==> src/rtl/clk_freq_meter_if.sv <==
`timescale 1ns/1ps
// Control, configuration and result signals of the clock frequency meter.
interface clk_freq_meter_if #(
  parameter int C_CNT_W = 32
);
  logic               I_meas_clk;
  logic               I_start;
  logic [C_CNT_W-1:0] I_gate_cycles;
  logic [C_CNT_W-1:0] I_exp_cnt;
  logic [15:0]        I_tol;
  logic               O_busy;
  logic               O_done;
  logic [C_CNT_W-1:0] O_edge_cnt;
  logic [C_CNT_W-1:0] O_high_cnt;
  logic               O_pass;
  logic               O_stuck;

  modport master (
    output I_meas_clk, I_start, I_gate_cycles, I_exp_cnt, I_tol,
    input  O_busy, O_done, O_edge_cnt, O_high_cnt, O_pass, O_stuck
  );

  modport slave (
    input  I_meas_clk, I_start, I_gate_cycles, I_exp_cnt, I_tol,
    output O_busy, O_done, O_edge_cnt, O_high_cnt, O_pass, O_stuck
  );
endinterface

==> src/rtl/clk_freq_meter.sv <==
`timescale 1ns/1ps
// Counts rising edges and high time of an asynchronous clock over an N-cycle gate window
// and judges the edge count against an expected value with tolerance.
module clk_freq_meter #(
  parameter int C_CNT_W       = 32,
  parameter int C_ARM_TIMEOUT = 65536,
  parameter int C_SYNC_STAGES = 2
) (
  input  logic          I_sys_clk,
  input  logic          I_rst,
  clk_freq_meter_if.slave bus
);
  localparam int                 C_TMO_W = $clog2(C_ARM_TIMEOUT + 1);
  localparam logic [C_CNT_W-1:0] C_SAT   = '1;

  typedef enum logic [1:0] {S_IDLE, S_ARM, S_GATE, S_DONE} state_t;

  state_t               state;
  logic [C_SYNC_STAGES-1:0] sync_q;
  logic                 meas_d;
  logic                 meas_s;
  logic                 rise;

  logic [C_CNT_W-1:0]   gate_n;
  logic [C_CNT_W-1:0]   exp_n;
  logic [15:0]          tol_n;
  logic [C_CNT_W-1:0]   gate_cnt;
  logic [C_TMO_W-1:0]   tmo_cnt;
  logic [C_CNT_W-1:0]   edge_acc;
  logic [C_CNT_W-1:0]   high_acc;

  logic                 done_q;
  logic [C_CNT_W-1:0]   edge_q;
  logic [C_CNT_W-1:0]   high_q;
  logic                 pass_q;
  logic                 stuck_q;

  logic [C_CNT_W:0]     diff_raw;
  logic [C_CNT_W:0]     diff_abs;
  logic                 tol_ok;

  assign meas_s = sync_q[C_SYNC_STAGES-1];
  assign rise   = meas_s & ~meas_d;

  // Signed difference one bit wider than the counters, so no count pair can overflow it.
  assign diff_raw = {1'b0, edge_acc} - {1'b0, exp_n};
  assign diff_abs = diff_raw[C_CNT_W] ? -diff_raw : diff_raw;
  assign tol_ok   = (diff_abs <= (C_CNT_W+1)'(tol_n));

  function automatic logic [C_CNT_W-1:0] sat_inc(input logic [C_CNT_W-1:0] v, input logic inc);
    return (inc && (v != C_SAT)) ? v + C_CNT_W'(1) : v;
  endfunction

  always_ff @(posedge I_sys_clk or posedge I_rst) begin
    if (I_rst) begin
      sync_q <= '0;
      meas_d <= 1'b0;
    end else begin
      sync_q <= {sync_q[C_SYNC_STAGES-2:0], bus.I_meas_clk};
      meas_d <= meas_s;
    end
  end

  always_ff @(posedge I_sys_clk or posedge I_rst) begin
    if (I_rst) begin
      state    <= S_IDLE;
      gate_n   <= '0;
      exp_n    <= '0;
      tol_n    <= '0;
      gate_cnt <= '0;
      tmo_cnt  <= '0;
      edge_acc <= '0;
      high_acc <= '0;
      done_q   <= 1'b0;
      edge_q   <= '0;
      high_q   <= '0;
      pass_q   <= 1'b0;
      stuck_q  <= 1'b0;
    end else begin
      done_q <= 1'b0;
      case (state)
        S_IDLE: begin
          if (bus.I_start) begin
            gate_n   <= bus.I_gate_cycles;
            exp_n    <= bus.I_exp_cnt;
            tol_n    <= bus.I_tol;
            tmo_cnt  <= C_TMO_W'(1);
            gate_cnt <= C_CNT_W'(1);
            edge_acc <= '0;
            high_acc <= '0;
            edge_q   <= '0;
            high_q   <= '0;
            pass_q   <= 1'b0;
            stuck_q  <= 1'b0;
            state    <= (bus.I_gate_cycles == '0) ? S_DONE : S_ARM;
          end
        end
        S_ARM: begin
          // The arming edge only opens the window; it is never counted.
          if (rise) begin
            gate_cnt <= C_CNT_W'(1);
            state    <= S_GATE;
          end else if (tmo_cnt == C_TMO_W'(C_ARM_TIMEOUT)) begin
            stuck_q <= 1'b1;
            state   <= S_DONE;
          end else begin
            tmo_cnt <= tmo_cnt + C_TMO_W'(1);
          end
        end
        S_GATE: begin
          edge_acc <= sat_inc(edge_acc, rise);
          high_acc <= sat_inc(high_acc, meas_s);
          if (gate_cnt == gate_n) begin
            state <= S_DONE;
          end else begin
            gate_cnt <= gate_cnt + C_CNT_W'(1);
          end
        end
        S_DONE: begin
          done_q <= 1'b1;
          edge_q <= edge_acc;
          high_q <= high_acc;
          pass_q <= !stuck_q && tol_ok;
          state  <= S_IDLE;
        end
        default: state <= S_IDLE;
      endcase
    end
  end

  assign bus.O_busy     = (state == S_ARM) || (state == S_GATE);
  assign bus.O_done     = done_q;
  assign bus.O_edge_cnt = edge_q;
  assign bus.O_high_cnt = high_q;
  assign bus.O_pass     = pass_q;
  assign bus.O_stuck    = stuck_q;
endmodule
==> src/flat_wrapper.sv <==
// flat-port wrapper written by rule: the top's interface ports become plain ports
module clk_freq_meter_flat 
#(
  parameter int C_CNT_W       = 32,
  parameter int C_ARM_TIMEOUT = 65536,
  parameter int C_SYNC_STAGES = 2
)
  (I_sys_clk, I_rst, bus_I_meas_clk, bus_I_start, bus_I_gate_cycles, bus_I_exp_cnt, bus_I_tol, bus_O_busy, bus_O_done, bus_O_edge_cnt, bus_O_high_cnt, bus_O_pass, bus_O_stuck);
  clk_freq_meter_if #(.C_CNT_W(C_CNT_W)) bus_i ();
  input  logic I_sys_clk;
  input  logic I_rst;
  input wire logic [$bits(bus_i.I_meas_clk)-1:0] bus_I_meas_clk;
  input wire logic [$bits(bus_i.I_start)-1:0] bus_I_start;
  input wire logic [$bits(bus_i.I_gate_cycles)-1:0] bus_I_gate_cycles;
  input wire logic [$bits(bus_i.I_exp_cnt)-1:0] bus_I_exp_cnt;
  input wire logic [$bits(bus_i.I_tol)-1:0] bus_I_tol;
  output wire logic [$bits(bus_i.O_busy)-1:0] bus_O_busy;
  output wire logic [$bits(bus_i.O_done)-1:0] bus_O_done;
  output wire logic [$bits(bus_i.O_edge_cnt)-1:0] bus_O_edge_cnt;
  output wire logic [$bits(bus_i.O_high_cnt)-1:0] bus_O_high_cnt;
  output wire logic [$bits(bus_i.O_pass)-1:0] bus_O_pass;
  output wire logic [$bits(bus_i.O_stuck)-1:0] bus_O_stuck;
  assign bus_i.I_meas_clk = bus_I_meas_clk;
  assign bus_i.I_start = bus_I_start;
  assign bus_i.I_gate_cycles = bus_I_gate_cycles;
  assign bus_i.I_exp_cnt = bus_I_exp_cnt;
  assign bus_i.I_tol = bus_I_tol;
  assign bus_O_busy = bus_i.O_busy;
  assign bus_O_done = bus_i.O_done;
  assign bus_O_edge_cnt = bus_i.O_edge_cnt;
  assign bus_O_high_cnt = bus_i.O_high_cnt;
  assign bus_O_pass = bus_i.O_pass;
  assign bus_O_stuck = bus_i.O_stuck;
  clk_freq_meter #(.C_CNT_W(C_CNT_W), .C_ARM_TIMEOUT(C_ARM_TIMEOUT), .C_SYNC_STAGES(C_SYNC_STAGES)) u_core (.I_sys_clk(I_sys_clk), .I_rst(I_rst), .bus(bus_i));
endmodule
==> config.mk <==
export PLATFORM = ihp-sg13g2
export DESIGN_NAME = clk_freq_meter_flat
export DESIGN_NICKNAME = d
export VERILOG_FILES = /design/src/rtl/clk_freq_meter_if.sv /design/src/rtl/clk_freq_meter.sv /design/src/flat_wrapper.sv
export SDC_FILE = /design/constraint.sdc
export NUM_CORES = 1
export LEC_CHECK = 0
export BUFFER_PORTS_ARGS = -buffer_cell sg13g2_buf_2
export CAP_MARGIN = 30
export CORE_MARGIN = 24
export CORE_UTILIZATION = 35
export DETAILED_ROUTE_END_ITERATION = 7
export RECOVER_POWER = 50
export REMOVE_ABC_BUFFERS = 1
export SLEW_MARGIN = 25
export SYNTH_ARGS = -nofsm -noshare
export SYNTH_HDL_FRONTEND = slang
export SYNTH_SLANG_ARGS = --single-unit
==> constraint.sdc <==
create_clock -name I_sys_clk -period 6.3 [get_ports I_sys_clk]
set_clock_uncertainty 0.15 [all_clocks]
set_input_delay 0.63 -clock I_sys_clk [delete_from_list [all_inputs] [get_ports I_sys_clk]]
set_output_delay 0.63 -clock I_sys_clk [all_outputs]
set_load 0.05 [all_outputs]
==> ihp-sg13g2_excerpts/config.mk <==
# Some lines of ihp-sg13g2/config.mk
# A value set with ?= is a default, which the design's own settings replace.
export DONT_USE_CELLS += \
sg13g2_lgcp_1 \
sg13g2_sighold \
sg13g2_slgcp_1 \
sg13g2_dfrbp_2
export MIN_ROUTING_LAYER    ?= Metal2
export MAX_ROUTING_LAYER    ?= Metal5
==> ihp-sg13g2_excerpts/tech.lef <==
# Some lines of ihp-sg13g2/lef/sg13g2_tech.lef
LAYER Metal2
  TYPE ROUTING ;
  DIRECTION VERTICAL ;
  PITCH 0.48 ;
  WIDTH 0.20 ;
END Metal2
LAYER Metal3
  TYPE ROUTING ;
  DIRECTION HORIZONTAL ;
  PITCH 0.42 ;
  WIDTH 0.20 ;
END Metal3
LAYER Metal4
  TYPE ROUTING ;
  DIRECTION VERTICAL ;
  PITCH 0.48 ;
  WIDTH 0.20 ;
END Metal4
LAYER Metal5
  TYPE ROUTING ;
  DIRECTION HORIZONTAL ;
  PITCH 0.42 ;
  WIDTH 0.20 ;
END Metal5
# Some lines of ihp-sg13g2/lef/sg13g2_stdcell.lef
SITE CoreSite
  CLASS CORE ;
  SIZE 0.48 BY 3.78 ;
END CoreSite
==> ihp-sg13g2_excerpts/setRC.tcl <==
# Some lines of ihp-sg13g2/setRC.tcl
# Resistance in kohm and capacitance in pF, per um of wire. Final timing uses extracted values instead.
set_layer_rc -layer Metal2 -resistance 2.53519E-03 -capacitance 1.69121E-04
set_layer_rc -layer Metal3 -resistance 1.54329E-03 -capacitance 1.82832E-04
set_layer_rc -layer Metal4 -resistance 6.31424E-04 -capacitance 1.66454E-04
set_layer_rc -layer Metal5 -resistance 6.84051E-04 -capacitance 8.57431E-05
set_wire_rc -signal -resistance 2.07259E-03 -capacitance 1.73072E-04
set_wire_rc -clock -resistance 2.48603E-03 -capacitance 1.44812E-04
==> ihp-sg13g2_excerpts/cells.lib <==
/* Parts of the Liberty data used for synthesis and timing (excerpt, values as in the source).
   Cells: for some kinds of gate, the type with the most instances after synthesis of the first run.
   Some cells of the worst setup path after layout of the first run are included. Some of that
   path's arcs have their delay table, with only the index points near the path's slews and loads.
   Of an arc's conditions, only those that set its delay on the path are kept. Further tables are
   examples, with their first few index points only. Everything else is left out. */
/* ihp-sg13g2/lib/sg13g2_stdcell_typ_1p20V_25C.lib */
library (sg13g2_stdcell_typ_1p20V_25C) {
  delay_model : table_lookup;
  capacitive_load_unit (1,pf);
  leakage_power_unit : "1pW";
  time_unit : "1ns";
  voltage_unit : "1V";
  nom_temperature : 25;
  nom_voltage : 1.2;
  operating_conditions (sg13g2_stdcell_typ_1p20V_25C) {
    process : 1;
    temperature : 25;
    voltage : 1.2;
  }
  lu_table_template (TIMING_DELAY_7x7ds1) {
    variable_1 : input_net_transition;
    variable_2 : total_output_net_capacitance;
  }
  power_lut_template (passive_POWER_7x1ds1) {
    variable_1 : input_transition_time;
  }
  cell (sg13g2_a221oi_1) {
    area : 14.5152;
    pin (Y) {
      direction : "output";
      function : "!((A1*A2)+(B1*B2)+C1)";
      timing () {
        related_pin : "A1";
        timing_sense : negative_unate;
        timing_type : combinational;
        when : "(A2 * B1 * !B2 * !C1)";
        cell_rise (TIMING_DELAY_7x7ds1) {
          index_1 ("0.0186, 0.0966, 0.174");
          index_2 ("0.001, 0.0234, 0.039");
          values ( \
            "0.10679, 0.30735, 0.444921", \
            "0.135137, 0.3378, 0.475713", \
            "0.154811, 0.360753, 0.498959" \
          );
        }
      }
    }
    pin (A1) {
      direction : "input";
      capacitance : 0.00296655;
      rise_capacitance : 0.00294125;
      fall_capacitance : 0.00299185;
    }
    pin (A2) {
      direction : "input";
      capacitance : 0.00300247;
      rise_capacitance : 0.00305076;
      fall_capacitance : 0.00295419;
    }
    pin (B1) {
      direction : "input";
      capacitance : 0.00292453;
      rise_capacitance : 0.00291621;
      fall_capacitance : 0.00293285;
    }
    pin (B2) {
      direction : "input";
      capacitance : 0.00302059;
      rise_capacitance : 0.00308525;
      fall_capacitance : 0.00295594;
    }
    pin (C1) {
      direction : "input";
      capacitance : 0.0028559;
      rise_capacitance : 0.00293337;
      fall_capacitance : 0.00277843;
    }
  }
  cell (sg13g2_and4_1) {
    area : 14.5152;
    pin (X) {
      direction : "output";
      function : "(A*B*C*D)";
      timing () {
        related_pin : "D";
        timing_sense : positive_unate;
        timing_type : combinational;
        cell_rise (TIMING_DELAY_7x7ds1) {
          index_1 ("0.0966, 0.174, 0.3294, 0.6408, 1.263");
          index_2 ("0.001, 0.0234");
          values ( \
            "0.167619, 0.250848", \
            "0.188147, 0.272422", \
            "0.219707, 0.306693", \
            "0.266848, 0.358678", \
            "0.328531, 0.433812" \
          );
        }
      }
    }
    pin (A) {
      direction : "input";
      capacitance : 0.00236977;
      rise_capacitance : 0.0023564;
      fall_capacitance : 0.00238314;
    }
    pin (B) {
      direction : "input";
      capacitance : 0.00249579;
      rise_capacitance : 0.00253026;
      fall_capacitance : 0.00246131;
    }
    pin (C) {
      direction : "input";
      capacitance : 0.00249119;
      rise_capacitance : 0.00253497;
      fall_capacitance : 0.00244741;
    }
    pin (D) {
      direction : "input";
      capacitance : 0.00249915;
      rise_capacitance : 0.00255237;
      fall_capacitance : 0.00244592;
    }
  }
  cell (sg13g2_buf_1) {
    area : 7.2576;
    cell_leakage_power : 110.317;
    pin (X) {
      direction : "output";
      function : "A";
    }
    pin (A) {
      direction : "input";
      capacitance : 0.00226339;
      rise_capacitance : 0.00229273;
      fall_capacitance : 0.00223405;
    }
  }
  cell (sg13g2_dfrbpq_1) {
    area : 48.9888;
    cell_leakage_power : 510.516;
    pin (Q) {
      direction : "output";
      function : "IQ";
      timing () {
        related_pin : "CLK";
        timing_sense : non_unate;
        timing_type : rising_edge;
        cell_rise (TIMING_DELAY_7x7ds1) {
          index_1 ("0.0186, 0.0966");
          index_2 ("0.001, 0.0234, 0.039");
          values ( \
            "0.156312, 0.221556, 0.264872", \
            "0.193883, 0.259702, 0.303134" \
          );
        }
      }
    }
    pin (CLK) {
      direction : "input";
      capacitance : 0.00276968;
      rise_capacitance : 0.00296935;
      fall_capacitance : 0.00253673;
      internal_power () {
        rise_power (passive_POWER_7x1ds1) {
          index_1 ("0.0186, 0.0966, 0.174");
          values ( \
            "0.0110468, 0.0106605, 0.0106869" \
          );
        }
      }
    }
    pin (D) {
      direction : "input";
      capacitance : 0.00141962;
      rise_capacitance : 0.00140953;
      fall_capacitance : 0.00142972;
    }
    pin (RESET_B) {
      direction : "input";
      capacitance : 0.00508666;
      rise_capacitance : 0.00509659;
      fall_capacitance : 0.00507838;
    }
    ff (IQ,IQN) {
      clear : "RESET_B'";
      clocked_on : "CLK";
      next_state : "D";
    }
  }
  cell (sg13g2_nand2_1) {
    area : 7.2576;
    cell_leakage_power : 81.2456;
    pin (Y) {
      direction : "output";
      function : "!(A*B)";
    }
    pin (A) {
      direction : "input";
      capacitance : 0.00288593;
      rise_capacitance : 0.00292764;
      fall_capacitance : 0.00284422;
    }
    pin (B) {
      direction : "input";
      capacitance : 0.00297812;
      rise_capacitance : 0.00309603;
      fall_capacitance : 0.0028602;
    }
  }
  cell (sg13g2_nand4_1) {
    area : 10.8864;
    pin (Y) {
      direction : "output";
      function : "!(A*B*C*D)";
      timing () {
        related_pin : "D";
        timing_sense : negative_unate;
        timing_type : combinational;
        cell_fall (TIMING_DELAY_7x7ds1) {
          index_1 ("0.0186, 0.0966, 0.174");
          index_2 ("0.001, 0.0234");
          values ( \
            "0.0829563, 0.26089", \
            "0.108794, 0.289985", \
            "0.1265, 0.313436" \
          );
        }
      }
    }
    pin (A) {
      direction : "input";
      capacitance : 0.00287103;
      rise_capacitance : 0.00290247;
      fall_capacitance : 0.00283958;
    }
    pin (B) {
      direction : "input";
      capacitance : 0.00301034;
      rise_capacitance : 0.00310698;
      fall_capacitance : 0.00291369;
    }
    pin (C) {
      direction : "input";
      capacitance : 0.00302907;
      rise_capacitance : 0.00313842;
      fall_capacitance : 0.00291972;
    }
    pin (D) {
      direction : "input";
      capacitance : 0.00299934;
      rise_capacitance : 0.00312127;
      fall_capacitance : 0.00287742;
    }
  }
  cell (sg13g2_nor2_1) {
    area : 7.2576;
    cell_leakage_power : 82.9235;
    pin (Y) {
      direction : "output";
      function : "!(A+B)";
    }
    pin (A) {
      direction : "input";
      capacitance : 0.00304068;
      rise_capacitance : 0.00301218;
      fall_capacitance : 0.00306918;
    }
    pin (B) {
      direction : "input";
      capacitance : 0.00291906;
      rise_capacitance : 0.00299277;
      fall_capacitance : 0.00284534;
    }
  }
  cell (sg13g2_nor3_2) {
    area : 16.3296;
    pin (Y) {
      direction : "output";
      function : "!(A+B+C)";
      timing () {
        related_pin : "B";
        timing_sense : negative_unate;
        timing_type : combinational;
        cell_rise (TIMING_DELAY_7x7ds1) {
          index_1 ("0.174, 0.3294, 0.6408");
          index_2 ("0.001, 0.0468");
          values ( \
            "0.103805, 0.324675", \
            "0.121817, 0.374676", \
            "0.144463, 0.459076" \
          );
        }
      }
    }
    pin (A) {
      direction : "input";
      capacitance : 0.00575969;
      rise_capacitance : 0.00569391;
      fall_capacitance : 0.00582547;
    }
    pin (B) {
      direction : "input";
      capacitance : 0.0057518;
      rise_capacitance : 0.00575015;
      fall_capacitance : 0.00575344;
    }
    pin (C) {
      direction : "input";
      capacitance : 0.00557185;
      rise_capacitance : 0.00574315;
      fall_capacitance : 0.00540054;
    }
  }
  cell (sg13g2_o21ai_1) {
    area : 9.072;
    cell_leakage_power : 126.64;
    pin (Y) {
      direction : "output";
      function : "!((A1+A2)*B1)";
      timing () {
        related_pin : "A1";
        timing_sense : negative_unate;
        timing_type : combinational;
        cell_fall (TIMING_DELAY_7x7ds1) {
          index_1 ("0.174, 0.3294, 0.6408");
          index_2 ("0.001, 0.0234, 0.039");
          values ( \
            "0.089886, 0.206298, 0.274053", \
            "0.11147, 0.254549, 0.329951", \
            "0.137592, 0.328458, 0.419869" \
          );
        }
      }
    }
    pin (A1) {
      direction : "input";
      capacitance : 0.00337155;
      rise_capacitance : 0.00346418;
      fall_capacitance : 0.00327892;
    }
    pin (A2) {
      direction : "input";
      capacitance : 0.0033406;
      rise_capacitance : 0.00352754;
      fall_capacitance : 0.00315366;
    }
    pin (B1) {
      direction : "input";
      capacitance : 0.00320963;
      rise_capacitance : 0.00329962;
      fall_capacitance : 0.00311964;
    }
  }
}
**Word-level counts from Yosys, hierarchy flattened**

Index checks and enable logic that the tools add are counted.

- Magnitude comparators: 1
- Shift operators: 0
- Multiplexer cells: 28
- Equal/unequal tests: 17
- Reductions and logical operators: 19
- Multiply operators: 0
- Div/mod/pow operators: 0
- Bitwise operators: 2
- $add $sub $neg: 6

Operators with widths:

| kind | count |
|---|---|
| $pmux 32 s2 | 4 |
| $mux 32 | 6 |
| $add 32x1->32 const B | 3 |
| $pmux 32 s3 | 1 |
| $ne 32x32->1 const B | 2 |
| $mux 17 | 3 |
| $pmux 17 s2 | 1 |
| $le 33x16->1 | 1 |
| $mux 33 | 1 |
| $neg 33->33 | 1 |
| $sub 32x32->33 | 1 |
| $eq 32x32->1 | 1 |
| $logic_not 32->1 | 1 |
| $add 17x1->17 const B | 1 |
| $eq 17x17->1 const B | 1 |
| $reduce_and 4->1 | 3 |
| $mux 2 | 5 |
| $ne 2x1->1 const B | 5 |
| $reduce_and 3->1 | 3 |
| $ne 2x2->1 const B | 4 |
| $pmux 2 s4 | 1 |
| $reduce_bool 2->1 | 3 |
| $eq 2x2->1 const B | 2 |
| $mux 1 | 4 |
| other kinds (11) | 15 |

- Bits in read-only memories: 0
- Bits of input ports: 84
- Memories kept: 0
- Latch bits: 0
- Memory bits (writable): 0
- Register bits: 265

**Longest topological paths before layout**

Gate-level depths: netlist of the first run.

- Word-level depth: 6
- Mapped depth: 27
- Mapped depth without buffers: 15

**Worst setup path after synthesis of the first run**

Ideal clock, no wire load.

- Kind: reg2reg
- Start point: register u_core.edge_acc[1]
- End point: register u_core.edge_acc[21]
- Required time: 6.021 ns
- Path buffers: 12
- Period minus slack after synthesis: 3.267 ns
- Cell stages (with the launch flop): 28
- Slack: 3.033 ns
- Data arrival time: 2.988 ns
- Cell sequence: dfrbpq_1 buf_16 and4_1 buf_8 and4_1 buf_8 and2_2 buf_8 and4_1 buf_2 and4_1 buf_8 and4_1 buf_2 and4_1 buf_8 and3_2 and2_2 and2_2 buf_8 nand4_1 and3_2 buf_8 nor2_2 buf_8 buf_16 o21ai_1 o21ai_1

- Longest elaborated chain between the ends: 4

Ends and longest elaborated chain:

| element | RTL line | text |
|---|---|---|
| start: declaration | clk_freq_meter.sv:29 | `logic [C_CNT_W-1:0] edge_acc;` |
| start signal: assignment | clk_freq_meter.sv:111 | `edge_acc <= sat_inc(edge_acc, rise);` |
| branches (longest 4 deep; another with $add 32x1->32) | -- |  |

Parallel ways; which one is timed is not known. The select of a mux whose other input is x is not followed.
A chain may end at the register's enable or synchronous reset.

**Final worst setup path of the first run**

- Start point: register u_core.edge_acc[1]
- End point: register u_core.pass_q (netlist: u_core.bus.O_pass)

- Longest elaborated chain between the ends: 6

Ends and longest elaborated chain:

| element | RTL line | text |
|---|---|---|
| $sub 32x32->33 (*) | clk_freq_meter.sv:46 | `assign diff_raw = {1'b0, edge_acc} - {1'b0, exp_n};` |
| $neg 33->33 | clk_freq_meter.sv:47 | `assign diff_abs = diff_raw[C_CNT_W] ? -diff_raw : diff_raw;` |
| $mux 33 (*) | clk_freq_meter.sv:47 |  |
| $le 33x16->1 (*) | clk_freq_meter.sv:48 | `assign tol_ok = (diff_abs <= (C_CNT_W+1)'(tol_n));` |
| $logic_and 1x1->1 (*) | clk_freq_meter.sv:123 | `pass_q <= !stuck_q && tol_ok;` |
| $pmux 1 s2 (*) | clk_freq_meter.sv:81 | `case (state)` |
| end signal: assignment | clk_freq_meter.sv:123 |  |
| end: declaration | clk_freq_meter.sv:35 | `logic pass_q;` |

Every way passes the cells marked *; elsewhere a longest branch is shown, timed or not.

**Use of the excerpt's cells after synthesis of the first run**

Cells by type:

| library cell | count | area of all instances (um^2) |
|---|---|---|
| o21ai_1 | 274 | 2485.7 |
| nand2_1 | 269 | 1952.3 |
| dfrbpq_1 | 265 | 12982.0 |
| buf_1 | 168 | 1219.3 |
| nor2_1 | 146 | 1059.6 |
| nand4_1 | 37 | 402.8 |
| and4_1 | 23 | 333.8 |
| a221oi_1 | 20 | 290.3 |
| nor3_2 | 2 | 32.7 |
| types not in the excerpt (32) | 813 | 9406.9 |
| all cells | 2017 | 30165.5 |

**Slew, load and delay along the final worst setup path of the first run**

Loads are pin plus wire capacitance. Wire resistance can move a delay away from a plain table lookup.

- Kind: reg2reg
- Clock arrival at the launching flip-flop: 0.2697 ns

Arcs:

| library cell | timing arc | edges | wire delay to the input (ns) | input transition (ns) | load capacitance (pF) | arc delay (ns) |
|---|---|---|---|---|---|---|
| dfrbpq_1 | CLK->Q | rise->rise | 0.0000 | 0.0254 | 0.0095 | 0.1842 |
| buf_1 | A->X | rise->rise | 0.0001 | 0.0480 | 0.0451 | 0.1884 |
| nand2b_2 | B->Y | rise->fall | 0.0006 | 0.1886 | 0.0109 | 0.0940 |
| a221oi_1 | B1->Y | fall->rise | 0.0000 | 0.0694 | 0.0417 | 0.4767 |
| o21ai_1 | A1->Y | rise->fall | 0.0013 | 0.5667 | 0.0247 | 0.3179 |
| a21o_1 | A1->X | fall->fall | 0.0002 | 0.2264 | 0.0161 | 0.1972 |
| a221oi_1 | A1->Y | fall->rise | 0.0001 | 0.0680 | 0.0371 | 0.4470 |
| and4_1 | D->X | rise->rise | 0.0005 | 0.5111 | 0.0231 | 0.3354 |
| and4_1 | D->X | rise->rise | 0.0004 | 0.1186 | 0.0231 | 0.2557 |
| a21o_1 | A2->X | rise->rise | 0.0004 | 0.1154 | 0.0171 | 0.1748 |
| xor2_1 | A->X | rise->rise | 0.0002 | 0.0825 | 0.0040 | 0.1198 |
| nand4_1 | D->Y | rise->fall | 0.0000 | 0.0637 | 0.0112 | 0.1793 |
| nor3_2 | B->Y | fall->rise | 0.0002 | 0.1748 | 0.0080 | 0.1374 |
| and3_1 | A->X | rise->rise | 0.0001 | 0.0996 | 0.0041 | 0.1331 |
| a221oi_1 | B2->Y | rise->fall | 0.0000 | 0.0371 | 0.0121 | 0.1049 |
| or4_1 | B->X | fall->fall | 0.0002 | 0.1154 | 0.0083 | 0.2409 |
| o21ai_1 | A1->Y | fall->rise | 0.0001 | 0.0572 | 0.0027 | 0.0930 |

- Data arrival time: 3.9540 ns
- Required time: 6.2916 ns
- Slack: 2.3376 ns

==> results of run 1 <==
==> stage by stage <==
step	std cells	power, mW	setup TNS, ps	utilization
global route	2117	6.78	0	0.378
finish	2117	6.46	0	0.378
floorplan	1756	4.38	-51220	-
global placement	2066	4.71	0	0.353
CTS	2117	6.48	0	0.379
detailed placement	2066	4.75	0	0.353
==> registers in the layout (all words and copies together) (netlist names), 2 cells and up <==
| register | cells |
|---|---|
| u_core.state | 2 |
| u_core.exp_n | 32 |
| u_core.gate_cnt | 32 |
| u_core.edge_acc | 32 |
| u_core.sync_q | 2 |
| u_core.bus.O_high_cnt | 32 |
| u_core.bus.O_edge_cnt | 32 |
| u_core.tmo_cnt | 17 |
| u_core.gate_n | 32 |
| u_core.high_acc | 32 |
| u_core.tol_n | 16 |
==> metal layers <==
| metal | vias to the layer above | routed length (microns) | global-route usage |
|---|---|---|---|
| Metal5 | - | 35 | 0 |
| Metal2 | 6498 | 33600 | 0.174 |
| Metal1 | 7175 | - | - |
| Metal3 | 292 | 29100 | 0.115 |
| Metal4 | 5 | 1870 | 0.00265 |
==> cell type report <==
class                      count  area share
clock buffer                  50      0.0703
timing repair buffer         310      0.0744
clock inverter                 1    0.000169
multi-input combinational   1429       0.442
sequential                   265       0.403
inverter                      62      0.0105
==> Yosys cell counts (all sizes together) <==
| cell | count | share of area |
|---|---|---|
| dfrbpq | 265 | 0.43 |
| a21oi | 76 | 0.023 |
| nand4 | 37 | 0.013 |
| nor3 | 49 | 0.015 |
| nand3b | 10 | 0.0042 |
| xnor2 | 45 | 0.022 |
| buf | 261 | 0.086 |
| inv | 62 | 0.011 |
| a21o | 21 | 0.0088 |
| mux2 | 71 | 0.043 |
| nand3 | 65 | 0.020 |
| nor2b | 49 | 0.015 |
| and3 | 19 | 0.0080 |
| nand2b | 52 | 0.016 |
| nand2 | 270 | 0.065 |
| a22oi | 20 | 0.0072 |
| and4 | 23 | 0.011 |
| nor2 | 147 | 0.035 |
| or3 | 3 | 0.0013 |
| a221oi | 20 | 0.0096 |
| and2 | 34 | 0.010 |
| nor4 | 43 | 0.016 |
| o21ai | 274 | 0.082 |
| mux4 | 1 | 0.0013 |
| or4 | 11 | 0.0053 |
| or2 | 17 | 0.0051 |
| xor2 | 72 | 0.035 |
==> worst register-to-register path: stages (launching register included) <==
cell      delay, ps
dfrbpq_1        180
buf_1           190
nand2b_2         90
a221oi_1        480
o21ai_1         320
a21o_1          200
a221oi_1        450
and4_1          340
and4_1          260
a21o_1          180
xor2_1          120
nand4_1         180
nor3_2          140
and3_1          130
a221oi_1        100
or4_1           240
o21ai_1          90
==> power groups by stage <==
stage	Sequential [mW]	Combinational (mW)	Clock, mW
finish	2.93	1.82	1.72
global route	2.97	2.02	1.80
CTS	2.93	1.81	1.73
detailed placement	2.95	1.80	0
global placement	2.94	1.77	0
floorplan	2.94	1.44	0
==> worst max path at each step <==
stage                                   startpoint                         endpoint  slack, ps
finish              u_core.edge_acc[1]$_DFFE_PP0P_    u_core.bus.O_pass$_DFFE_PP0P_       2340
global route        u_core.edge_acc[1]$_DFFE_PP0P_    u_core.bus.O_pass$_DFFE_PP0P_       2070
CTS                 u_core.edge_acc[1]$_DFFE_PP0P_    u_core.bus.O_pass$_DFFE_PP0P_       2430
detailed placement  u_core.edge_acc[1]$_DFFE_PP0P_    u_core.bus.O_pass$_DFFE_PP0P_       2440
global placement    u_core.edge_acc[1]$_DFFE_PP0P_    u_core.bus.O_pass$_DFFE_PP0P_       2560
floorplan                              bus_I_start  u_core.high_acc[10]$_DFFE_PP0P_      -1130
==> cells by family (layout without fill, tap and decap cells) <==
group,after synthesis,after routing,share of synthesized area
and+or+nand+nor,829,829,0.241
AOI/OAI and AO/OA,411,411,0.131
xor gates and xnor gates,117,117,0.0563
muxes,72,72,0.0440
DFF,265,265,0.430
buffers and inverters,323,423,0.0973
==> run_summary.xml, run 1 <==
<?xml version="1.0" encoding="UTF-8"?>
<metrics>
  <group name="status">
    <metric name="run_status" unit="">finished, final reports clean</metric>
  </group>
  <group name="die">
    <metric name="nWellTaps" unit="">0</metric>
    <metric name="number_of_core_rows" unit="">77</metric>
    <metric name="ioPinCount" unit="">152</metric>
    <metric name="start_util" unit="">0.353</metric>
    <metric name="floorplan.die_area" unit="sq um">117000</metric>
    <metric name="placeableCoreArea" unit="sq um">85400</metric>
    <metric name="die_height" unit="microns">342</metric>
    <metric name="floorplan.die.width" unit="microns">342</metric>
  </group>
  <group name="hold_path">
    <metric name="min-delay-start" unit="">u_core.sync_q[0]$_DFF_PP0_</metric>
    <metric name="timing.hold.worst_endpoint" unit="">u_core.sync_q[1]$_DFF_PP0_</metric>
    <metric name="worst_hold_path.num_cells" unit="">0</metric>
    <metric name="hold_removal_path_class" unit="">reg2reg</metric>
  </group>
  <group name="routing">
    <metric name="wl_per_cell" unit="microns">30.5</metric>
    <metric name="num_vias" unit="">14000</metric>
    <metric name="antenna_left" unit="">0</metric>
    <metric name="drc" unit="">0</metric>
    <metric name="total_routed_wirelength" unit="microns">64600</metric>
    <metric name="drt_iter0_markers" unit="">830</metric>
    <metric name="route.detailed.vias_per_inst" unit="">6.60</metric>
    <metric name="detail_route.first_pass.iterations" unit="">5</metric>
  </group>
  <group name="pwr">
    <metric name="share_clk_of_total_power" unit="">0.265</metric>
    <metric name="max_rail_drop_vdd" unit="mV">1.77</metric>
    <metric name="cell_internal_power" unit="mW">4.61</metric>
    <metric name="power.share.switching" unit="">0.286</metric>
    <metric name="power_frac_seq" unit="">0.453</metric>
    <metric name="switching_power" unit="mW">1.85</metric>
    <metric name="static-leakage-power" unit="nW">3470</metric>
    <metric name="power_per_cell_area" unit="nW/um^2">200</metric>
    <metric name="combinationalPowerShare" unit="">0.281</metric>
  </group>
  <group name="sta">
    <metric name="finalWorstPathRequiredPeriod" unit="ps">3960</metric>
    <metric name="unrepaired_setup_endpoints_after_global_routing" unit="">false</metric>
    <metric name="setup_viol" unit="">0</metric>
    <metric name="timing_worst_slew_pin_value" unit="ps">696</metric>
    <metric name="hold_viol" unit="">0</metric>
    <metric name="hold-worst-slack" unit="ps">62.4</metric>
    <metric name="worst_slack" unit="ps">2340</metric>
    <metric name="report.final.slew_viol_count" unit="">0</metric>
    <metric name="max_fanout_violation_count" unit="">0</metric>
    <metric name="max-slew-margin-rel" unit="">0.722</metric>
    <metric name="finalCritPeriodShare" unit="">0.629</metric>
    <metric name="maxClockFrequency" unit="MHz">252</metric>
  </group>
  <group name="worst_setup_path">
    <metric name="max_stage_delay" unit="ps">480</metric>
    <metric name="timing.critical_path.required" unit="ps">6290</metric>
    <metric name="worst_path_class_setup" unit="">reg2reg</metric>
    <metric name="worst_path_cell_trace" unit="">buf_1, nand2b_2, a221oi_1, o21ai_1, a21o_1, a221oi_1, and4_1, and4_1, a21o_1, xor2_1, nand4_1, nor3_2, and3_1, a221oi_1, or4_1, o21ai_1</metric>
    <metric name="arrival_time_at_the_worst_endpoint" unit="ps">3950</metric>
    <metric name="critPathMaxFanout" unit="">8</metric>
    <metric name="library_cell_contributing_the_largest_single_delay_on_the_critical_path" unit="">a221oi_1</metric>
    <metric name="cp_num_cells" unit="">16</metric>
    <metric name="cp.buffers_inverters" unit="">1</metric>
    <metric name="timing.reg2reg.setup_slack" unit="ps">2340</metric>
    <metric name="r2r_end" unit="">u_core.bus.O_pass$_DFFE_PP0P_</metric>
    <metric name="worst_setup_path_end_kind" unit="">flip-flop</metric>
    <metric name="reg2reg_depth" unit="">16</metric>
    <metric name="critical_path_launch_point_type" unit="">flip-flop</metric>
    <metric name="regToRegStartpoint" unit="">u_core.edge_acc[1]$_DFFE_PP0P_</metric>
    <metric name="critical_path.most_common_cell" unit="">a221oi_1</metric>
    <metric name="path_delay_family" unit="">compound AO/OA/AOI/OAI gates</metric>
  </group>
  <group name="clock_tree">
    <metric name="h-tree-depth" unit="">3</metric>
    <metric name="cts_tree" unit="">built</metric>
    <metric name="number_of_buffers_created_by_cts" unit="">43</metric>
    <metric name="ctsResizeCount" unit="">0</metric>
    <metric name="tritoncts_num_sinks" unit="">265</metric>
    <metric name="post-cts-setup-buffer-count" unit="">0</metric>
    <metric name="clk-insertion-delay-late" unit="ps">270</metric>
    <metric name="hold_buffer_count_at_cts" unit="">0</metric>
    <metric name="longest_clk_path_bufs" unit="">3</metric>
    <metric name="worst_setup_hold_path_clk_slew" unit="ps">30</metric>
    <metric name="clk_tree_root_cell" unit="">buf_16</metric>
  </group>
  <group name="synthesis">
    <metric name="synth_seq_area_share" unit="">0.430</metric>
    <metric name="ys_types" unit="">41</metric>
    <metric name="syn_avg_cell_area" unit="sq um">15.0</metric>
    <metric name="post_synth_instance_area" unit="sq um">30200</metric>
    <metric name="synth.yosys.warnings" unit="">1</metric>
    <metric name="synth_cells" unit="">2017</metric>
    <metric name="ys_ff_latch" unit="">265</metric>
  </group>
  <group name="layout">
    <metric name="multiInputGateArea" unit="sq um">14200</metric>
    <metric name="final_cell_mix" unit="">o21ai_1, nand2_1, dfrbpq_1</metric>
    <metric name="finalNetCount" unit="">2195</metric>
    <metric name="antennaDiodeCount" unit="">0</metric>
    <metric name="final_design_area_no_fill" unit="sq um">32200</metric>
    <metric name="share_of_post_route_cells_with_drive_strength_above_1" unit="">0.0694</metric>
    <metric name="syn_to_final_growth" unit="%">6.88</metric>
    <metric name="most_common_cell_after_layout_fill_and_taps_aside" unit="">o21ai_1</metric>
    <metric name="layout.area.seq" unit="sq um">13000</metric>
    <metric name="num-fill-cells" unit="">5429</metric>
  </group>
  <group name="placement">
    <metric name="setup_slack_after_placement" unit="ps">2440</metric>
    <metric name="gp_routability_congestion" unit="">0.505</metric>
    <metric name="numPortBuffers" unit="">151</metric>
    <metric name="post_dp_cell_area" unit="sq um">30100</metric>
    <metric name="detailedPlacementHpwl" unit="microns">50800</metric>
  </group>
  <group name="global_route">
    <metric name="grt_antenna_before_repair" unit="">0</metric>
    <metric name="vias_in_the_first_global_route" unit="">14200</metric>
    <metric name="globalRouteOverflowTotal" unit="">0</metric>
    <metric name="grtUsageTotal" unit="">0.0714</metric>
    <metric name="grt_first_pass_wirelength" unit="microns">99400</metric>
    <metric name="grt_max_degree" unit="">9</metric>
  </group>
  <group name="flow_run">
    <metric name="max-cap-violations" unit="">0</metric>
  </group>
</metrics>
Note: power is estimated with default switching activity, not from simulation.
==> run 2, diff against run 1 <==
--- a/config.mk
+++ b/config.mk
@@ -5,6 +5,7 @@
 export SDC_FILE = /design/constraint.sdc
 export NUM_CORES = 1
 export LEC_CHECK = 0
+export ABC_AREA = 1
 export BUFFER_PORTS_ARGS = -buffer_cell sg13g2_buf_2
 export CAP_MARGIN = 30
 export CORE_MARGIN = 24
==> constraint.sdc (replaced) <==
create_clock -name I_sys_clk -period 4 [get_ports I_sys_clk]
set_clock_uncertainty 0.15 [all_clocks]
set_input_delay 0.4 -clock I_sys_clk [delete_from_list [all_inputs] [get_ports I_sys_clk]]
set_output_delay 0.4 -clock I_sys_clk [all_outputs]
set_load 0.05 [all_outputs]
==> run 2 against run 1 <==
The flow now finishes with violations (setup timing). Critical path depth grew 32. Area after synthesis fell by 14%. Die area shrank 12%. Sequential cell count did not move. Clock power increased by 45%. Wire length decreased by 13%. Synthesized cell count down 12%. Hold slack worse by 20 ps. Largest power group unchanged. Sequential share of layout area grew 2.9 points. Largest cell class is now sequential cells.
==> run_summary.xml, run 2 <==
<?xml version="1.0" encoding="UTF-8"?>
<metrics>
  <group name="status">
    <metric name="run_status" unit="">finished, violations left</metric>
    <metric name="violations_in_the_final_reports" unit="">setup timing</metric>
  </group>
  <group name="die">
    <metric name="placeableCoreArea" unit="sq um">72800</metric>
    <metric name="number_of_core_rows" unit="">71</metric>
    <metric name="floorplan.die_area" unit="sq um">102000</metric>
    <metric name="ioPinCount" unit="">152</metric>
    <metric name="die_height" unit="microns">320</metric>
    <metric name="nWellTaps" unit="">0</metric>
    <metric name="floorplan.die.width" unit="microns">320</metric>
    <metric name="start_util" unit="">0.355</metric>
  </group>
  <group name="routing">
    <metric name="antenna_left" unit="">0</metric>
    <metric name="wirelength_metal2" unit="microns">29500</metric>
    <metric name="wl_per_cell" unit="microns">26.8</metric>
    <metric name="wl_metal4" unit="microns">1550</metric>
    <metric name="total_routed_wirelength" unit="microns">56200</metric>
    <metric name="metal3RoutedLength" unit="microns">25100</metric>
    <metric name="drt_iter0_markers" unit="">714</metric>
    <metric name="drc" unit="">0</metric>
    <metric name="detail_route.first_pass.iterations" unit="">4</metric>
    <metric name="num_vias" unit="">12600</metric>
    <metric name="route.detailed.vias_per_inst" unit="">6.00</metric>
  </group>
  <group name="layout">
    <metric name="share_of_post_route_cells_with_drive_strength_above_1" unit="">0.114</metric>
    <metric name="finalNetCount" unit="">2177</metric>
    <metric name="most_common_cell_after_layout_fill_and_taps_aside" unit="">nand2_1</metric>
    <metric name="final_cell_mix" unit="">nand2_1, dfrbpq_1, buf_1</metric>
    <metric name="final_core_utilization" unit="">0.414</metric>
    <metric name="syn_to_final_growth" unit="%">16.6</metric>
    <metric name="antennaDiodeCount" unit="">0</metric>
    <metric name="num-fill-cells" unit="">4544</metric>
    <metric name="final_design_area_no_fill" unit="sq um">30100</metric>
  </group>
  <group name="flow_run">
    <metric name="max-cap-violations" unit="">0</metric>
  </group>
  <group name="sta">
    <metric name="timing_worst_slew_pin_value" unit="ps">510</metric>
    <metric name="max-slew-margin-rel" unit="">0.797</metric>
    <metric name="hold-worst-slack" unit="ps">42.8</metric>
    <metric name="setup_viol" unit="">1</metric>
    <metric name="maxClockFrequency" unit="MHz">246</metric>
    <metric name="finalCritPeriodShare" unit="">1.02</metric>
    <metric name="hold_viol" unit="">0</metric>
    <metric name="finalWorstPathRequiredPeriod" unit="ps">4070</metric>
    <metric name="report.final.slew_viol_count" unit="">0</metric>
    <metric name="worst_slack" unit="ps">-71.3</metric>
    <metric name="max_fanout_violation_count" unit="">0</metric>
  </group>
  <group name="clock_tree">
    <metric name="tritoncts_num_sinks" unit="">265</metric>
    <metric name="number_of_buffers_created_by_cts" unit="">43</metric>
    <metric name="h-tree-depth" unit="">3</metric>
    <metric name="cts_tree" unit="">built</metric>
    <metric name="clk_tree_root_cell" unit="">buf_8</metric>
    <metric name="longest_clk_path_bufs" unit="">3</metric>
    <metric name="clk-insertion-delay-late" unit="ps">320</metric>
    <metric name="worst_setup_hold_path_clk_slew" unit="ps">30</metric>
  </group>
  <group name="global_route">
    <metric name="metal3_global_route_usage" unit="">0.114</metric>
    <metric name="grt_first_pass_wirelength" unit="microns">83600</metric>
    <metric name="global_route.usage.metal4" unit="">0.0000829</metric>
    <metric name="globalRoutemetal2Util" unit="">0.165</metric>
    <metric name="grt_antenna_before_repair" unit="">0</metric>
    <metric name="grt_most_used_layer" unit="">Metal2</metric>
    <metric name="grt_max_degree" unit="">9</metric>
    <metric name="globalRouteOverflowTotal" unit="">0</metric>
    <metric name="vias_in_the_first_global_route" unit="">12600</metric>
    <metric name="grtUsageTotal" unit="">0.0685</metric>
  </group>
  <group name="worst_setup_path">
    <metric name="critPathMaxFanout" unit="">3</metric>
    <metric name="worst_path_class_setup" unit="">reg2reg</metric>
    <metric name="critical_path.most_common_cell" unit="">buf_1</metric>
    <metric name="library_cell_contributing_the_largest_single_delay_on_the_critical_path" unit="">dfrbpq_2</metric>
    <metric name="worst_setup_path_end_kind" unit="">flip-flop</metric>
    <metric name="arrival_time_at_the_worst_endpoint" unit="ps">4110</metric>
    <metric name="r2r_end" unit="">u_core.edge_acc[1]$_DFFE_PP0P_</metric>
    <metric name="timing.critical_path.required" unit="ps">4040</metric>
    <metric name="max_stage_delay" unit="ps">200</metric>
    <metric name="critical_path_launch_point_type" unit="">flip-flop</metric>
    <metric name="timing.reg2reg.setup_slack" unit="ps">-70</metric>
    <metric name="regToRegStartpoint" unit="">u_core.edge_acc[0]$_DFFE_PP0P_</metric>
    <metric name="reg2reg_depth" unit="">48</metric>
  </group>
  <group name="hold_path">
    <metric name="timing.hold.worst_endpoint" unit="">u_core.sync_q[1]$_DFF_PP0_</metric>
    <metric name="min-delay-start" unit="">u_core.sync_q[0]$_DFF_PP0_</metric>
    <metric name="worst_hold_path.num_cells" unit="">0</metric>
    <metric name="hold_removal_path_class" unit="">reg2reg</metric>
  </group>
  <group name="synthesis">
    <metric name="ys_types" unit="">33</metric>
    <metric name="synth_cells" unit="">1765</metric>
    <metric name="post-synth-top-count-cell" unit="">nand2_1</metric>
    <metric name="ys_ff_latch" unit="">265</metric>
    <metric name="synth.yosys.warnings" unit="">1</metric>
    <metric name="commonest_cells_post_synth" unit="">nand2_1, dfrbpq_1, inv_1, nor2_1, o21ai_1</metric>
    <metric name="synth_flop_cell" unit="">dfrbpq_1</metric>
    <metric name="syn_avg_cell_area" unit="sq um">14.6</metric>
    <metric name="cell_types_with_the_largest_area_share_after_synthesis" unit="">dfrbpq_1, nand2_1, o21ai_1</metric>
    <metric name="post_synth_instance_area" unit="sq um">25800</metric>
    <metric name="synth_seq_area_share" unit="">0.503</metric>
    <metric name="netlist.top_cell.by_area" unit="">dfrbpq_1</metric>
    <metric name="netlist.area_leader.share" unit="">0.503</metric>
  </group>
  <group name="pwr">
    <metric name="power_per_cell_area" unit="nW/um^2">331</metric>
    <metric name="total_power" unit="mW">9.96</metric>
    <metric name="static-leakage-power" unit="nW">2810</metric>
    <metric name="combinationalPowerShare" unit="">0.286</metric>
    <metric name="power_frac_seq" unit="">0.464</metric>
    <metric name="power.share.switching" unit="">0.292</metric>
    <metric name="cell_internal_power" unit="mW">7.04</metric>
    <metric name="max_rail_drop_vdd" unit="mV">9.70</metric>
    <metric name="switching_power" unit="mW">2.91</metric>
    <metric name="share_clk_of_total_power" unit="">0.250</metric>
  </group>
  <group name="placement">
    <metric name="gp_routability_congestion" unit="">0.501</metric>
    <metric name="post_dp_cell_area" unit="sq um">27500</metric>
    <metric name="detailedPlacementHpwl" unit="microns">43800</metric>
    <metric name="numPortBuffers" unit="">151</metric>
  </group>
</metrics>
run 2: cell types whose count changed after synthesis, moves of 26 or more:
| cell | change |
|---|---|
| xor2_1 | -35 |
| mux2_1 | -44 |
| nand2_1 | +28 |
| buf_2 | -41 |
| buf_4 | -26 |
| o21ai_1 | -113 |
| nor2_1 | +49 |
| nor2_2 | +32 |
| nand2b_1 | -26 |
| inv_1 | +162 |
| a21oi_1 | +54 |
| buf_1 | -119 |
run 2: worst max path at each step:
stage / start / to / slack [ps]
floorplan: I_rst / u_core.bus.O_done$_DFF_PP0_ / -1230
global placement: u_core.edge_acc[0]$_DFFE_PP0P_ / u_core.edge_acc[1]$_DFFE_PP0P_ / 190
detailed placement: u_core.edge_acc[0]$_DFFE_PP0P_ / u_core.edge_acc[24]$_DFFE_PP0P_ / 100
CTS: u_core.edge_acc[0]$_DFFE_PP0P_ / u_core.edge_acc[27]$_DFFE_PP0P_ / 80
global route: u_core.edge_acc[0]$_DFFE_PP0P_ / u_core.edge_acc[1]$_DFFE_PP0P_ / -300
finish: u_core.edge_acc[0]$_DFFE_PP0P_ / u_core.edge_acc[1]$_DFFE_PP0P_ / -70
run 2: kinds of logic (layout without fill, tap and decap cells):
kind of cell / count (synthesis) / count (layout) / share of synthesized area
mux: 27 / 27 / 0.0190
flops: 265 / 265 / 0.503
simple gates: 793 / 793 / 0.255
buf+inv: 304 / 638 / 0.0750
xor+xnor: 66 / 66 / 0.0371
compound gates: 310 / 310 / 0.111
run 2: power groups by stage:
stage	clock (mW)	sequential (mW)	combinational, mW
after floorplan	0	4.68	1.94
after global placement	0	4.64	2.67
after detailed placement	0	4.64	2.73
after CTS	2.51	4.62	2.74
after global routing	2.61	4.67	3.19
final	2.49	4.62	2.85
run 2: critical path: cells and delay by family (launching register included):
| kind | cells | cell delay (ps) |
|---|---|---|
| AOI/OAI and AO/OA | 1 | 110 |
| buffers and inverters | 45 | 3330 |
| DFF | 1 | 200 |
| and+or+nand+nor | 2 | 150 |
run 2: timing repair:
action	4_1_cts	5_1_grt
endpoints found under the setup margin	0	62
gates resized for setup	0	25
hold buffers	1	0
endpoints found under the hold margin	1	0
setup buffers	0	72
run 2: routing by layer:
layer / vias up / share of wire
Metal1: 6577 / -
Metal2: 5763 / 0.53
Metal3: 246 / 0.45
Metal4: 0 / 0.028
Metal5: - / 0
run 2: final cells by class:
| cell class | count | area [sq um] | area share |
|---|---|---|---|
| sequential | 265 | 13000 | 0.431 |
| inverter | 246 | 1400 | 0.0465 |
| multi-input combinational | 1196 | 10900 | 0.364 |
| clock buffer | 50 | 2070 | 0.0688 |
| clock inverter | 1 | 5.44 | 0.000181 |
| timing repair buffer | 341 | 2700 | 0.0897 |
run 2: through the flow:
stage / setup slack, ps / instances / TNS (ps)
floorplan: -1230 / 1707 / -335250
detailed placement: 95.3 / 1975 / 0
global route: -298 / 2099 / -3420
finish: -71.3 / 2099 / -71.3
CTS: 81.3 / 2027 / 0
global placement: 191 / 1975 / 0
==> run 3, diff against run 2 <==
--- a/config.mk
+++ b/config.mk
@@ -13,6 +13,7 @@
 export DETAILED_ROUTE_END_ITERATION = 7
 export RECOVER_POWER = 50
 export REMOVE_ABC_BUFFERS = 1
+export SETUP_SLACK_MARGIN = 0.5
 export SLEW_MARGIN = 25
 export SYNTH_ARGS = -nofsm -noshare
 export SYNTH_HDL_FRONTEND = slang
==> run 3 against run 2 <==
The flow still finishes with violations (setup timing). Global-route usage is 0.27 points higher. Sequential share of layout area down 2.1 points. Worst setup slack improved by 49 ps. Non-clock buffer count grew 154. Highest routed layer is now Metal5.
==> run_summary.xml, run 3 (synthesis gave the netlist of run 2 again) <==
<?xml version="1.0" encoding="UTF-8"?>
<metrics>
  <group name="global_route">
    <metric name="globalRouteOverflowTotal" unit="">0</metric>
    <metric name="grt_antenna_before_repair" unit="">0</metric>
    <metric name="grt_max_degree" unit="">9</metric>
    <metric name="grtUsageTotal" unit="">0.0712</metric>
    <metric name="grt_first_pass_wirelength" unit="microns">86800</metric>
    <metric name="vias_in_the_first_global_route" unit="">13000</metric>
  </group>
  <group name="routing">
    <metric name="antenna_left" unit="">0</metric>
    <metric name="drc" unit="">0</metric>
    <metric name="detail_route.first_pass.iterations" unit="">5</metric>
    <metric name="route.detailed.vias_per_inst" unit="">5.99</metric>
    <metric name="wl_metal4" unit="microns">2760</metric>
    <metric name="drt_iter0_markers" unit="">777</metric>
    <metric name="wirelength_metal2" unit="microns">31200</metric>
    <metric name="num_vias" unit="">13500</metric>
    <metric name="wl_per_cell" unit="microns">26.5</metric>
    <metric name="metal3RoutedLength" unit="microns">25700</metric>
    <metric name="total_routed_wirelength" unit="microns">59700</metric>
  </group>
  <group name="sta">
    <metric name="maxClockFrequency" unit="MHz">249</metric>
    <metric name="finalCritPeriodShare" unit="">1.01</metric>
    <metric name="hold_viol" unit="">0</metric>
    <metric name="setup_viol" unit="">1</metric>
    <metric name="report.final.slew_viol_count" unit="">0</metric>
    <metric name="max-slew-margin-rel" unit="">0.803</metric>
    <metric name="finalWorstPathRequiredPeriod" unit="ps">4020</metric>
    <metric name="worst_slack" unit="ps">-22.4</metric>
    <metric name="fin_tns_setup" unit="ps">-22.4</metric>
    <metric name="hold-worst-slack" unit="ps">43.9</metric>
    <metric name="max_fanout_violation_count" unit="">0</metric>
    <metric name="timing_worst_slew_pin_value" unit="ps">494</metric>
    <metric name="unrepaired_setup_endpoints_after_global_routing" unit="">true</metric>
  </group>
  <group name="hold_path">
    <metric name="worst_hold_path.num_cells" unit="">0</metric>
    <metric name="hold_removal_path_class" unit="">reg2reg</metric>
  </group>
  <group name="die">
    <metric name="ioPinCount" unit="">152</metric>
    <metric name="floorplan.die.width" unit="microns">320</metric>
    <metric name="placeableCoreArea" unit="sq um">72800</metric>
    <metric name="die_height" unit="microns">320</metric>
    <metric name="floorplan.die_area" unit="sq um">102000</metric>
    <metric name="nWellTaps" unit="">0</metric>
    <metric name="number_of_core_rows" unit="">71</metric>
    <metric name="start_util" unit="">0.355</metric>
  </group>
  <group name="layout">
    <metric name="share_of_post_route_cells_with_drive_strength_above_1" unit="">0.142</metric>
    <metric name="final_cell_mix" unit="">buf_1, nand2_1, dfrbpq_1</metric>
    <metric name="finalNetCount" unit="">2331</metric>
    <metric name="num-fill-cells" unit="">4475</metric>
    <metric name="layout.cells.non_filler" unit="">2253</metric>
    <metric name="antennaDiodeCount" unit="">0</metric>
    <metric name="final_design_area_no_fill" unit="sq um">31700</metric>
    <metric name="syn_to_final_growth" unit="%">22.7</metric>
    <metric name="most_common_cell_after_layout_fill_and_taps_aside" unit="">buf_1</metric>
  </group>
  <group name="worst_setup_path">
    <metric name="reg2reg_depth" unit="">56</metric>
    <metric name="max_stage_delay" unit="ps">190</metric>
    <metric name="arrival_time_at_the_worst_endpoint" unit="ps">4070</metric>
    <metric name="critical_path_launch_point_type" unit="">flip-flop</metric>
    <metric name="worst_path_class_setup" unit="">reg2reg</metric>
    <metric name="library_cell_contributing_the_largest_single_delay_on_the_critical_path" unit="">dfrbpq_1</metric>
    <metric name="worst_setup_path_end_kind" unit="">flip-flop</metric>
    <metric name="timing.critical_path.required" unit="ps">4040</metric>
    <metric name="critPathMaxFanout" unit="">2</metric>
    <metric name="critical_path.most_common_cell" unit="">buf_1</metric>
  </group>
  <group name="placement">
    <metric name="post_dp_cell_area" unit="sq um">27500</metric>
    <metric name="numPortBuffers" unit="">151</metric>
    <metric name="detailedPlacementHpwl" unit="microns">43800</metric>
    <metric name="gp_routability_congestion" unit="">0.501</metric>
    <metric name="placedCellCount" unit="">1975</metric>
  </group>
  <group name="clock_tree">
    <metric name="number_of_buffers_created_by_cts" unit="">43</metric>
    <metric name="longest_clk_path_bufs" unit="">3</metric>
    <metric name="clk_tree_root_cell" unit="">buf_8</metric>
    <metric name="cts_tree" unit="">built</metric>
    <metric name="clk-insertion-delay-late" unit="ps">320</metric>
    <metric name="tritoncts_num_sinks" unit="">265</metric>
    <metric name="worst_setup_hold_path_clk_slew" unit="ps">30</metric>
    <metric name="h-tree-depth" unit="">3</metric>
  </group>
  <group name="status">
    <metric name="violations_in_the_final_reports" unit="">setup timing</metric>
    <metric name="run_status" unit="">finished, violations left</metric>
  </group>
  <group name="pwr">
    <metric name="max_rail_drop_vdd" unit="mV">10.6</metric>
    <metric name="power_per_cell_area" unit="nW/um^2">319</metric>
    <metric name="static-leakage-power" unit="nW">2740</metric>
  </group>
  <group name="flow_run">
    <metric name="max-cap-violations" unit="">0</metric>
  </group>
</metrics>
## run 3: final timing paths
check	from	endpoint	slack, ps
hold reg to reg	u_core.sync_q[0]$_DFF_PP0_	u_core.sync_q[1]$_DFF_PP0_	40
max in group asynchronous	I_rst	u_core.edge_acc[10]$_DFFE_PP0P_	2210
min in group asynchronous	I_rst	u_core.gate_cnt[2]$_DFFE_PP0P_	420
setup / recovery	u_core.edge_acc[1]$_DFFE_PP0P_	u_core.edge_acc[15]$_DFFE_PP0P_	-20
hold / removal	u_core.sync_q[0]$_DFF_PP0_	u_core.sync_q[1]$_DFF_PP0_	40
setup reg to reg	u_core.edge_acc[1]$_DFFE_PP0P_	u_core.edge_acc[15]$_DFFE_PP0P_	-20
## run 3: per-stage QoR
step / util / setup slack [ps] / power [mW]
final: 0.435 / -22.4 / 10.1
after global routing: 0.435 / -256 / 10.6
after CTS: 0.419 / 484 / 9.93
after detailed placement: 0.378 / 95.3 / 7.37
after global placement: 0.378 / 191 / 7.31
after floorplan: - / -1230 / 6.62
## run 3: what timing repair did
action / CTS / global route
hold buffers: 1 / 0
gates resized for setup: 32 / 91
setup buffers: 99 / 127
endpoints found under the setup margin: 64 / 65
endpoints found under the hold margin: 1 / 0
pin swaps: 13 / 43
## run 3: area by class of cell
type	count	area, sq um	share of cell area
clock buffer	50	2070	0.0654
clock inverter	1	5.44	0.000172
inverter	246	1410	0.0446
multi-input combinational	1196	11100	0.351
sequential	265	13000	0.410
timing repair buffer	495	4070	0.128
## run 3: critical path: cells and delay by family, from the launching register on
kind	cells	cell delay (ps)
compound gates	1	60
buf+inv	40	2520
flops	1	190
simple gates	15	970
## run 3: per-layer routing
metal,part of all wire,global-route usage,vias to the layer above
Metal5,0.00044,0,-
Metal4,0.046,0.00178,5
Metal3,0.43,0.115,416
Metal2,0.52,0.174,6188
Metal1,-,-,6885
## run 3: power breakdown
group          internal (mW)  total (mW)  switching (mW)
logic                   1.14        3.01            1.86
clock network           1.65        2.49           0.839
registers               4.35        4.62           0.275
